<file path="config.mk">
export PLATFORM = ihp-sg13g2
export DESIGN_NAME = fir_decimate_round
export DESIGN_NICKNAME = d
export VERILOG_FILES = /design/src/rtl/fir_decimate_round.sv
export SDC_FILE = /design/constraint.sdc
export NUM_CORES = 1
export LEC_CHECK = 0
export BUFFER_PORTS_ARGS = -buffer_cell sg13g2_buf_2
export CORE_UTILIZATION = 30
export CTS_CLUSTER_DIAMETER = 50
export CTS_CLUSTER_SIZE = 7
export DETAILED_ROUTE_END_ITERATION = 10
export HOLD_SLACK_MARGIN = 0.1
export SETUP_SLACK_MARGIN = 0.4
export SYNTH_ARGS = -nofsm -noshare
export SYNTH_HDL_FRONTEND = slang
export SYNTH_SLANG_ARGS = --single-unit
export TNS_END_PERCENT = 50
</file>
<file path="constraint.sdc">
create_clock -name i_clk -period 4.1 [get_ports i_clk]
set_input_delay 0.82 -clock i_clk [delete_from_list [all_inputs] [get_ports i_clk]]
set_output_delay 0.82 -clock i_clk [all_outputs]
set_load 0.05 [all_outputs]
</file>
<file path="src/rtl/fir_decimate_round.sv">
// Decimating output stage for a FIR: keeps one accumulator sample in every
// dec, then rounds (half-to-even), saturates to OW bits and flags clipping.
module fir_decimate_round #(
    parameter int IW          = 32,
    parameter int OW          = 16,
    parameter int SHIFT       = 8,
    parameter int DECW        = 8,
    parameter int DEFAULT_DEC = 1
) (
    input  logic            i_clk,
    input  logic            i_reset,
    input  logic            i_ce,
    input  logic [IW-1:0]   i_acc,
    input  logic            i_dec_wr,
    input  logic [DECW-1:0] i_dec,
    input  logic            i_clr_ovfl,
    output logic            o_ce,
    output logic [OW-1:0]   o_sample,
    output logic            o_ovfl
);

    localparam int STAGES = 3;
    // One extra MSB so a round-up carry out of the kept field survives
    localparam int RW = IW - SHIFT + 1;
    localparam logic [SHIFT-1:0] HALF = SHIFT'(1) << (SHIFT - 1);
    localparam logic [OW-1:0] SMAX = {1'b0, {(OW-1){1'b1}}};
    localparam logic [OW-1:0] SMIN = {1'b1, {(OW-1){1'b0}}};

    logic [DECW-1:0]   r_dec;
    logic [DECW-1:0]   r_phase;
    logic [STAGES:1]   r_vld_pipe;
    logic [IW-1:0]     r_cap;
    logic [RW-1:0]     r_rnd;

    logic [DECW-1:0]   w_dec_eff;
    logic              w_phase_last;
    logic              w_keep;
    logic [RW-1:0]     w_trunc;
    logic [SHIFT-1:0]  w_frac;
    logic              w_round_up;
    logic [RW-1:0]     w_rnd;
    logic [RW-2:OW-1]  w_hi;
    logic              w_pos_clip;
    logic              w_neg_clip;
    logic [OW-1:0]     w_sat;

    assign w_dec_eff    = (r_dec == '0) ? DECW'(1) : r_dec;
    assign w_phase_last = (r_phase >= w_dec_eff - DECW'(1));
    // A ratio write resyncs the phase, so a same-cycle sample is dropped
    assign w_keep       = i_ce && !i_dec_wr && (r_phase == '0);

    assign w_trunc    = {r_cap[IW-1], r_cap[IW-1:SHIFT]};
    assign w_frac     = r_cap[SHIFT-1:0];
    assign w_round_up = (w_frac > HALF) || ((w_frac == HALF) && r_cap[SHIFT]);
    assign w_rnd      = w_trunc + {{(RW-1){1'b0}}, w_round_up};

    // In range only if every bit above the OW-bit sign matches the true sign
    assign w_hi       = r_rnd[RW-2:OW-1];
    assign w_pos_clip = !r_rnd[RW-1] && (|w_hi);
    assign w_neg_clip =  r_rnd[RW-1] && !(&w_hi);
    assign w_sat      = w_pos_clip ? SMAX : (w_neg_clip ? SMIN : r_rnd[OW-1:0]);

    assign o_ce = r_vld_pipe[STAGES];

    always_ff @(posedge i_clk) begin
        if (i_reset) begin
            r_dec   <= DECW'(DEFAULT_DEC);
            r_phase <= '0;
        end else if (i_dec_wr) begin
            r_dec   <= i_dec;
            r_phase <= '0;
        end else if (i_ce) begin
            r_phase <= w_phase_last ? '0 : r_phase + DECW'(1);
        end
    end

    always_ff @(posedge i_clk) begin
        if (i_reset) begin
            r_vld_pipe <= '0;
            r_cap      <= '0;
            r_rnd      <= '0;
        end else begin
            r_vld_pipe <= {r_vld_pipe[STAGES-1:1], w_keep};
            if (w_keep)
                r_cap <= i_acc;
            if (r_vld_pipe[1])
                r_rnd <= w_rnd;
        end
    end

    always_ff @(posedge i_clk) begin
        if (i_reset) begin
            o_sample <= '0;
            o_ovfl   <= 1'b0;
        end else begin
            if (r_vld_pipe[2])
                o_sample <= w_sat;
            // Set has priority over clear
            if (r_vld_pipe[2] && (w_pos_clip || w_neg_clip))
                o_ovfl <= 1'b1;
            else if (i_clr_ovfl)
                o_ovfl <= 1'b0;
        end
    end

endmodule

</file>
# Word level (Yosys, flattened, before mapping)
# Index checks and enable logic that the tools add are counted.
[totals]
ff_bits = 93
latch_bits = 0
ramBits = 0
romBits = 0
mem_count = 0
[op_classes]
addsub = 3
n_mul = 0
n_div = 0
order_cmp = 2
eq_ne = 1
shift = 0
n_mux = 6
bitwise_logic = 0
reduce_logical = 17
[op_table]
columns = ["op", "n"]
rows = [
  ["$mux W16", 2],
  ["$add A24 B2 Y25", 1],
  ["$logic_not A8 Y1", 2],
  ["$mux W8", 2],
  ["$reduce_and A9 Y1", 1],
  ["$reduce_or A9 Y1", 1],
  ["$add A8 B1 Y8 const B", 1],
  ["$eq A8 B8 Y1 const B", 1],
  ["$ge A8 B8 Y1", 1],
  ["$gt A8 B8 Y1 const B", 1],
  ["$sub A8 B1 Y8 const B", 1],
  ["$logic_and A1 B1 Y1", 6],
  ["$logic_not A1 Y1", 3],
  ["$logic_or A1 B1 Y1", 2],
  ["$mux W1", 2],
  ["$reduce_bool A2 Y1", 1],
  ["$reduce_or A2 Y1", 1],
]

# Logic depth before layout (Yosys ltp)
# Gate-level depths: netlist (run 1).
[logic_depth]
ltp_word = 6
mapped_depth = 10
ltp_nobuf = 7

# Least setup slack after synthesis (run 1)
# Ideal clock, no wire load.
[synth_timing]
path_type = "input port to flip-flop"
startpoint = "input port i_ce"
endpoint = "register r_cap[10]"
setup_time_ns = 0.126
t_arrival_ns = 1.586
required_ns = 3.974
path_slack_ns = 2.388
stages = 7
n_path_buf = 2
path_cell_list = "inv_1 nor4_1 and4_1 buf_1 buf_1 nand2_1 a21oi_1"
[synth_between]
elab_chain_len = 2
[synth_lines]
columns = ["element", "line", "text"]
rows = [
  ["start, declared", "12", "input logic i_ce,"],
  ["$logic_and A1 B1 Y1 (2 in series)", "50", "assign w_keep = i_ce && !i_dec_wr && (r_phase == '0);"],
  ["end signal, assigned", "85", "r_cap <= i_acc;"],
  ["end, declared", "32", "logic [IW-1:0] r_cap;"],
]
# Every way passes these cells.
# A chain may end at the register's enable or synchronous reset.

# Worst setup path in the final report (run 1)
[layout_timing]
startpoint = "input port i_ce"
endpoint = "register r_cap[8]"
# The elaborated chain is that of the path after synthesis.

==> results of run 1 <==
## flip-flops by register name, summed over array words and instances, names as in the netlist
| name | count |
|---|---|
| r_dec | 8 |
| o_sample | 16 |
| o_ovfl | 1 |
| r_rnd | 25 |
| r_vld_pipe | 3 |
| r_cap | 32 |
| r_phase | 8 |
## worst max-delay path, stage by stage
cell	delay, ps
buf_2	80
inv_1	50
nor4_1	210
nand4_1	470
buf_1	230
buf_1	170
nand2_1	70
a21oi_1	70
## layout by cell type, fill, tap and decap left out, drive strengths merged
| cell | instances |
|---|---|
| a21o | 5 |
| a21oi | 89 |
| a221oi | 2 |
| a22oi | 2 |
| and2 | 3 |
| and3 | 1 |
| and4 | 4 |
| buf | 117 |
| dfrbpq | 93 |
| inv | 17 |
| mux2 | 1 |
| nand2 | 97 |
| nand2b | 48 |
| nand3 | 31 |
| nand3b | 1 |
| nand4 | 7 |
| nor2 | 24 |
| nor2b | 6 |
| nor3 | 11 |
| nor4 | 7 |
| o21ai | 30 |
| or2 | 3 |
| or3 | 2 |
| or4 | 3 |
| tiehi | 93 |
| xnor2 | 13 |
| xor2 | 18 |
## final timing paths
| kind | startpoint | to | slack [ps] | cells after the start |
|---|---|---|---|---|
| setup reg to reg | r_cap[8]$_SDFFE_PP0P_ | r_rnd[21]$_SDFFE_PP0P_ | 2330 | 7 |
| hold / removal | r_cap[2]$_SDFFE_PP0P_ | r_cap[2]$_SDFFE_PP0P_ | 300 | 2 |
| setup / recovery | i_ce | r_cap[8]$_SDFFE_PP0P_ | 2110 | 8 |
| hold reg to reg | r_cap[2]$_SDFFE_PP0P_ | r_cap[2]$_SDFFE_PP0P_ | 300 | 2 |
## metrics by stage
stage	hold WS, ps	util	cell area [µm²]
detailed placement	292	0.343	9960
CTS	302	0.369	10700
global route	318	0.369	10700
floorplan	277	-	9500
global placement	290	0.343	9960
finish	300	0.369	10700
## routing by layer
layer   track usage  vias to the layer above  share of wire
Metal1            -                     2198              -
Metal2        0.114                     1669           0.51
Metal3       0.0885                       22           0.49
Metal4            0                        0         0.0069
Metal5            0                        -              0
## power by group through the flow
stage / registers [W] / clock network, W / logic, W
floorplan: 0.00131 / 0 / 0.000107
global placement: 0.00131 / 0 / 0.000151
detailed placement: 0.00131 / 0 / 0.000151
CTS: 0.00130 / 0.000872 / 0.000152
global route: 0.00130 / 0.000905 / 0.000173
finish: 0.00130 / 0.000853 / 0.000150
## cells by family after synthesis
| logic type | after synthesis |
|---|---|
| buffers and inverters | 59 |
| and+or+nand+nor | 248 |
| DFF | 93 |
| xor gates and xnor gates | 31 |
| AOI/OAI and AO/OA | 128 |
| muxes | 1 |
| other | 1 |
## final cells by class
class                           count  area [µm²]  area share
Multi-Input combinational cell    408        3810       0.355
Inverter                           14        76.2     0.00711
Tie cell                           93         675      0.0629
Clock inverter                      3        16.3     0.00152
Sequential cell                    93        4560       0.425
Timing Repair Buffer              100         838      0.0782
Clock buffer                       17         749      0.0699
==> impl_metrics.tcl, run 1 <==
set metrics [dict create \
    start_kind "input port" \
    clkSinkCount 93 \
    required_ps 4270 \
    syn_area_um2 8830 \
    finalPower_w 0.00230 \
    intPower_w 0.00192 \
    drt_iter0_drc 137 \
    numCtsBuffers 17 \
    synthTopCellsByCount "97 x nand2_1, 93 x dfrbpq_1, 88 x a21oi_1" \
    die-height_um 207 \
    yosys.area.top_type_share 0.516 \
    ys_types 33 \
    swShare 0.164 \
    min_period_ps 1990 \
    cts-resized-gates 0 \
    wire_per_inst_um 20.5 \
    crit_type "in2reg" \
    drt-metal2-wl_mm 7.55 \
    place_ws_ps 1780 \
    hold_class "reg2reg" \
    combPwrFrac 0.065 \
    portBuffers 62 \
    status "complete, but fails checks" \
    drc 0 \
    antenna_found_initial 0 \
    clock-skew-final_ps 3.22 \
    arrival_ps 2170 \
    grt_overflow 0 \
    dr.pass1.iters 4 \
    synthMuxAreaShare 0.00206 \
    antennaDiodeCount 0 \
    wl_metal4_um 103 \
    ys_seq_elements 93 \
    tap_cells 0 \
    yosys.area_share.simple 0.243 \
    p_leak_nw 1180 \
    synthTopCellsByArea "dfrbpq_1 52%, a21oi_1 9.0%, nand2_1 8.0%" \
    clockBufferDepth 2 \
    endpoint_kind "flip-flop" \
    final_max_slew_viol_count 0 \
    gp_congestion 0.467 \
    finalSetupViolations 0 \
    ioPinCount 63 \
    die_w_um 207 \
    p_per_area_nw_per_um2 215 \
    coreArea_um2 29100 \
    root_buffer "buf_8" \
    syn_area_per_cell_um2 15.7 \
    synth_ff_type "dfrbpq_1" \
    finalNonFillerCells 728 \
    synthMostInstantiatedCell "nand2_1" \
    tightest_slew_ps 471 \
    fmax_mhz 502 \
    synth_comb_area_leader "simple AND/OR/NAND/NOR gates" \
    dieArea_um2 42700 \
    ys_seq_area_frac 0.516 \
    violations "max-fanout violations" \
    route.vias.total 3889 \
    dp.cells 708 \
    clk_latency_ps 300 \
    drive_gt1_frac 0.117 \
    synth-compound-area-share 0.136 \
    cts_tree "done" \
    fillers 1912 \
    grt_pass1_wl_mm 24.7 \
    switching_power_w 0.000377 \
    clkPwrFrac 0.371 \
    period_share 0.486 \
    timing.max_cap.violations 0 \
    start_util 0.304 \
    holdBufCountCts 0 \
    drt_wl_total_mm 14.9 \
    timing.final.ws_setup_ps 2110 \
    critPathMaxFanout 8 \
    cts_setup_buffers 0 \
    hold_viol_final 0 \
    viasPerCell 5.34 \
    rows 45 \
    slew_headroom 0.812 \
    grt_pass1_vias 4251 \
    grt_max_degree 17 \
    ant_nets 0 \
    grt_util_all_layers 0.0501 \
    routed-wl-metal3_mm 7.26 \
    vdd_ir_drop_max_mv 5.19 \
    yosys_warnings 1 \
    synth_area_leader_cell "dfrbpq_1" \
    clkTransAtPathRegs_ps 30 \
    rsz0062_at_grt "no" \
    synth_xor_area_frac 0.0510 \
    nets 772 \
    syn_to_final_growth_pct 21.5 \
    drv_fanout 1 \
    htree_levels 4 \
    postSynthCellCount 561 \
    tns_ps 0 \
    dp_hpwl_mm 11.8 \
    p_seq_frac 0.564 \
]
No activity file was read; power rests on OpenSTA's default activity.
==> run 2: changes to the inputs <==
Settings changed: ABC_AREA set to 1.
Clock period 4.1 ns to 2 ns, I/O delays scaled along.
==> run 2 against run 1 <==
Against the previous run: the run still ends with max-fanout violations unresolved; total power increased by 110%; via count up 2.4%; sequential share of layout area decreased by 0.50 points; clock power is 110% higher; area after synthesis shrank 7.5%; critical endpoint is now r_rnd[22]$_SDFFE_PP0P_; count of clock-buffer cells in the layout is the same; synthesized cell count decreased by 8.2%; worst setup slack lost 2000 ps; combinational power increased by 120%; sequential power grew 110%.
==> impl_metrics.tcl, run 2 <==
set metrics [dict create \
    status "complete, but fails checks" \
    violations "max-fanout violations" \
    drt-metal2-wl_mm 8.62 \
    p_per_area_nw_per_um2 437 \
    coreArea_um2 26800 \
    path_buf_inv 3 \
    die_w_um 200 \
    crit_type "reg2reg" \
    critical-path-max-stage-delay_ps 190 \
    rows 43 \
    ys_seq_area_frac 0.558 \
    clkSinkCount 93 \
    grt_max_degree 17 \
    nets 807 \
    slew_headroom 0.860 \
    critPathMaxFanout 4 \
    drv_fanout 1 \
    grt_overflow 0 \
    synth_ff_type "dfrbpq_1" \
    fillers 1680 \
    clockBufferDepth 2 \
    start_util 0.305 \
    wl_metal4_um 535 \
    route.vias.total 3981 \
    tightest_slew_ps 352 \
    holdBufCountCts 0 \
    finalSetupViolations 0 \
    ant_nets 0 \
    top_register "r_cap" \
    rsz0062_at_grt "yes" \
    grt_pass1_vias 4058 \
    postSynthCellCount 515 \
    finalPower_w 0.00476 \
    ys_types 25 \
    synthMostInstantiatedCell "dfrbpq_1" \
    timing.max_cap.violations 0 \
    syn_area_um2 8170 \
    dr.pass1.iters 4 \
    crit_top_cell "nor3_2" \
    required_ps 2170 \
    syn_area_per_cell_um2 15.9 \
    portBuffers 62 \
    reg_top3 "r_cap: 32 flops, r_rnd: 25 flops, o_sample: 16 flops" \
    place_ws_ps 94.5 \
    drt_iter0_drc 202 \
    period_share 0.961 \
    place_area_um2 9530 \
    yosys.area.top_type_share 0.558 \
    final_util 0.407 \
    timing.final.ws_setup_ps 77.2 \
    largest_register_ffs 32 \
    final_cell_mix "93 x tiehi, 87 x o21ai_1, 85 x buf_1, 84 x dfrbpq_1, 82 x a21oi_1" \
    die-height_um 200 \
    crit_family "simple AND/OR/NAND/NOR gates" \
    crit_chain "nor2_2 -> nand2_2 -> nor2_2 -> nor3_2 -> nand4_1 -> nor3_2 -> nand4_1 -> buf_1 -> nor3_2 -> nand4_1 -> buf_2 -> nor3_2 -> buf_2 -> nand3_1 -> nand2_1 -> nand2_1 -> a21oi_1" \
    start_kind "flip-flop" \
    numCtsBuffers 17 \
    tap_cells 0 \
    yosys_warnings 1 \
    dp_hpwl_mm 11.4 \
    clkTransAtPathRegs_ps 30 \
    antennaDiodeCount 0 \
    cts_tree "done" \
    clk_latency_ps 300 \
    root_buffer "buf_8" \
    grt_pass1_wl_mm 24.4 \
    synth_area_leader_cell "dfrbpq_1" \
    gp_congestion 0.487 \
    dieArea_um2 40000 \
    endpoint_kind "flip-flop" \
    fmax_mhz 520 \
    synthTopCellsByArea "dfrbpq_1 56%, a21oi_1 10%, o21ai_1 9.7%" \
    drive_gt1_frac 0.191 \
    wire_per_inst_um 20.4 \
    grt_util_all_layers 0.0534 \
    clock-skew-final_ps 6.82 \
    critPathSlowestCell "dfrbpq_1" \
    vdd_ir_drop_max_mv 5.02 \
    hold_viol_final 0 \
    synthTopCellsByCount "93 x dfrbpq_1, 91 x a21oi_1, 87 x o21ai_1" \
    layout_commonest_cell "tiehi" \
    viasPerCell 5.22 \
    drt_wl_total_mm 15.5 \
    syn_to_final_growth_pct 33.3 \
    ys_seq_elements 93 \
    design_area_um2 10900 \
    min_period_ps 1920 \
    drc 0 \
    antenna_found_initial 0 \
    routed-wl-metal3_mm 6.38 \
    htree_levels 4 \
    arrival_ps 2090 \
    ioPinCount 63 \
    hold_class "in2reg" \
    p_leak_nw 1050 \
    final_max_slew_viol_count 0 \
]
==> run 2: cell count changes after synthesis, sizes merged, moves of 4 or more <==
cell and delta:
xnor2 +6, and4 -4, xor2 -18, a21o -4, o21ai +57, nand2b -41
inv +57, nand2 -44, nand3 -22, nor2b -4, buf -18
==> run 2: worst reg2reg max path: cells and delay by family, from the launching register on <==
kind / cells / stage delay, ps
flip-flops: 1 / 190
AO/OA/AOI/OAI: 1 / 60
AND/OR/NAND/NOR: 13 / 1190
buffers and inverters: 3 / 360
==> run 2: cell type report <==
class / instances / area [µm²] / share of cell area
repair buffers: 163 / 1340 / 0.123
clock buffers: 17 / 749 / 0.0688
multi-input cells: 323 / 3140 / 0.289
tie cells: 93 / 675 / 0.0620
clock inverters: 3 / 16.3 / 0.00150
inverters: 71 / 394 / 0.0362
flip-flops and latches: 93 / 4570 / 0.420
==> run 2: path summary, 6_finish.rpt <==
check | startpoint | to | slack [ps] | cells after the start
max | r_cap[0]$_SDFFE_PP0P_ | r_rnd[22]$_SDFFE_PP0P_ | 80 | 17
min | i_dec[7] | r_dec[7]$_SDFFE_PP0P_ | 270 | 3
max reg2reg | r_cap[0]$_SDFFE_PP0P_ | r_rnd[22]$_SDFFE_PP0P_ | 80 | 17
min reg2reg | r_vld_pipe[2]$_SDFF_PP0_ | o_sample[15]$_SDFFE_PP0P_ | 290 | 1
==> run 2: kinds of logic (layout without fill, tap and decap cells) <==
logic type / Yosys count / count (layout) / synth area share
buf+inv: 98 / 254 / 0.0722
simple gates: 118 / 118 / 0.125
flops: 93 / 93 / 0.558
xor+xnor: 19 / 19 / 0.0338
other cells: 1 / 93 / 0.000888
compound gates: 186 / 186 / 0.211
==> run 2: timing repair <==
action	CTS	global route
setup buffers	42	13
endpoints found under the setup margin	19	28
resized for setup	15	36
pin swaps	16	33
==> run 2: routing by layer <==
| metal | global-route usage | share of wire | vias to the layer above |
|---|---|---|---|
| Metal1 | - | - | 2205 |
| Metal2 | 0.134 | 0.55 | 1687 |
| Metal3 | 0.0842 | 0.41 | 87 |
| Metal4 | 0.000886 | 0.034 | 2 |
| Metal5 | 0 | 0.00045 | - |
==> run 2: report_power, final <==
| part | internal, W | switching [W] |
|---|---|---|
| Sequential | 0.00264 | 0.0000395 |
| Combinational | 0.000122 | 0.000208 |
| Clock | 0.00120 | 0.000554 |
==> run 2: stage by stage <==
stage | setup TNS [ps] | hold slack (ps) | instances
after detailed placement | 0 | 281 | 688
after CTS | 0 | 248 | 750
after floorplan | -5.93 | 266 | 607
final | 0 | 267 | 763
after global routing | -748 | 246 | 763
after global placement | 0 | 286 | 688
==> run 3: changes to the inputs <==
Settings changed: MAX_ROUTING_LAYER set to Metal4.
==> run 3 against run 2 <==
Against the previous run: routed wire length decreased by 0.33%; the flow still finishes with violations (max-fanout violations); highest routed layer is now Metal4; critical path type unchanged; worst hold slack got worse by 3.9 ps; final area decreased by 0.30%.
==> impl_metrics.tcl, run 3 (same netlist as run 2, synthesis figures left out) <==
set metrics [dict create \
    fmax_mhz 514 \
    numCtsBuffers 17 \
    grt_pass1_wl_mm 24.5 \
    drt_iter0_drc 190 \
    cts_tree "done" \
    syn_to_final_growth_pct 32.9 \
    wire_per_inst_um 20.3 \
    reg_top3 "r_cap: 32 flops, r_rnd: 25 flops, o_sample: 16 flops" \
    gp_congestion 0.605 \
    drc 0 \
    slew_headroom 0.863 \
    clockBufferDepth 2 \
    largest_register_ffs 32 \
    start_kind "flip-flop" \
    finalSetupViolations 0 \
    period_share 0.972 \
    p_per_area_nw_per_um2 438 \
    grt_util_all_layers 0.0739 \
    arrival_ps 2120 \
    hold_viol_final 0 \
    grt_max_degree 17 \
    coreArea_um2 26800 \
    status "complete, but fails checks" \
    dieArea_um2 40000 \
    htree_levels 4 \
    antennaDiodeCount 0 \
    grt_pass1_vias 4076 \
    clock-skew-final_ps 6.38 \
    tightest_slew_ps 343 \
    design_area_um2 10900 \
    die-height_um 200 \
    p_leak_nw 1050 \
    top_register "r_cap" \
    crit_chain "nor2_2 -> nand2_2 -> nor2_2 -> nor3_2 -> nand4_1 -> nor3_2 -> nand4_1 -> buf_1 -> nor3_2 -> nand4_1 -> buf_2 -> nor3_2 -> buf_2 -> nand3_1 -> nand2_1 -> nand2_1 -> a21oi_1" \
    hold_class "in2reg" \
    hold_ws_ps 263 \
    clkTransAtPathRegs_ps 30 \
    drive_gt1_frac 0.181 \
    rows 43 \
    clk_latency_ps 300 \
    dr.pass1.iters 4 \
    die_w_um 200 \
    tns_ps 0 \
    crit_type "reg2reg" \
    tap_cells 0 \
    final_cell_mix "93 x tiehi, 88 x buf_1, 87 x o21ai_1, 86 x dfrbpq_1, 84 x a21oi_1" \
    violations "max-fanout violations" \
    clkSinkCount 93 \
    holdBufCountCts 0 \
    vdd_ir_drop_max_mv 5.05 \
    dp_hpwl_mm 11.4 \
    layout_commonest_cell "tiehi" \
    crit_top_cell "nor3_2" \
    rsz0062_at_grt "yes" \
    ant_nets 0 \
    route.vias.total 3971 \
    place_ws_ps 94.5 \
    timing.final.ws_setup_ps 55.2 \
    final_max_slew_viol_count 0 \
    critPathMaxFanout 4 \
    viasPerCell 5.20 \
    ioPinCount 63 \
    min_period_ps 1940 \
    critical-path-max-stage-delay_ps 190 \
    root_buffer "buf_8" \
    start_util 0.305 \
    drt_wl_total_mm 15.5 \
    required_ps 2170 \
    critPathSlowestCell "dfrbpq_2" \
    antenna_found_initial 0 \
    place_area_um2 9530 \
    fillers 1686 \
    timing.max_cap.violations 0 \
    drv_fanout 1 \
    grt_overflow 0 \
    endpoint_kind "flip-flop" \
    nets 808 \
    portBuffers 62 \
]
## run 3: cell types whose count changed in the layout (fill, tap and decap cells not counted), sizes merged
cell / delta
buf: +1
## run 3: final timing paths
kind	start	endpoint	slack, ps	depth (start not counted)
max	r_cap[3]$_SDFFE_PP0P_	r_rnd[22]$_SDFFE_PP0P_	60	17
min	i_dec[7]	r_dec[7]$_SDFFE_PP0P_	260	3
max reg2reg	r_cap[3]$_SDFFE_PP0P_	r_rnd[22]$_SDFFE_PP0P_	60	17
min reg2reg	r_cap[1]$_SDFFE_PP0P_	r_cap[1]$_SDFFE_PP0P_	290	2
## run 3: repair_timing
item                                    4_1_cts  5_1_grt
resized for setup                            15       27
endpoints found under the setup margin       19       28
pin swaps                                    16       23
setup buffers                                42       14
hold endpoints to repair                      0        0
## run 3: area by class of cell
class                      instances  area [µm²]  share of cell area
clock buffer                      17         749              0.0690
clock inverter                     3        16.3             0.00150
inverter                          71         394              0.0363
multi-input combinational        323        3130               0.288
sequential                        93        4570               0.421
tie                               93         675              0.0622
timing repair buffer             164        1330               0.122
## run 3: through the flow
step                      cells  power [W]   util
after floorplan             607    0.00289      -
after global placement      688    0.00299  0.356
after detailed placement    688    0.00299  0.356
after CTS                   750    0.00478  0.398
after global routing        764    0.00492  0.406
final                       764    0.00476  0.406
## run 3: critical path: cells and delay by family, from the launching register on
family	cells	cell delay [ps]
simple gates	13	1210
buf+inv	3	360
flops	1	190
compound gates	1	60
## run 3: layer usage
| layer | GRT usage | vias up | wire length, µm |
|---|---|---|---|
| Metal5 | - | - | 0 |
| Metal4 | 0.000886 | 0 | 569 |
| Metal3 | 0.0828 | 74 | 6460 |
| Metal2 | 0.136 | 1693 | 8470 |
| Metal1 | - | 2204 | - |
## run 3: power breakdown
part	switching, W	internal (W)	total [W]
Sequential	0.0000389	0.00263	0.00267
Combinational	0.000206	0.000120	0.000327
Clock	0.000555	0.00120	0.00176
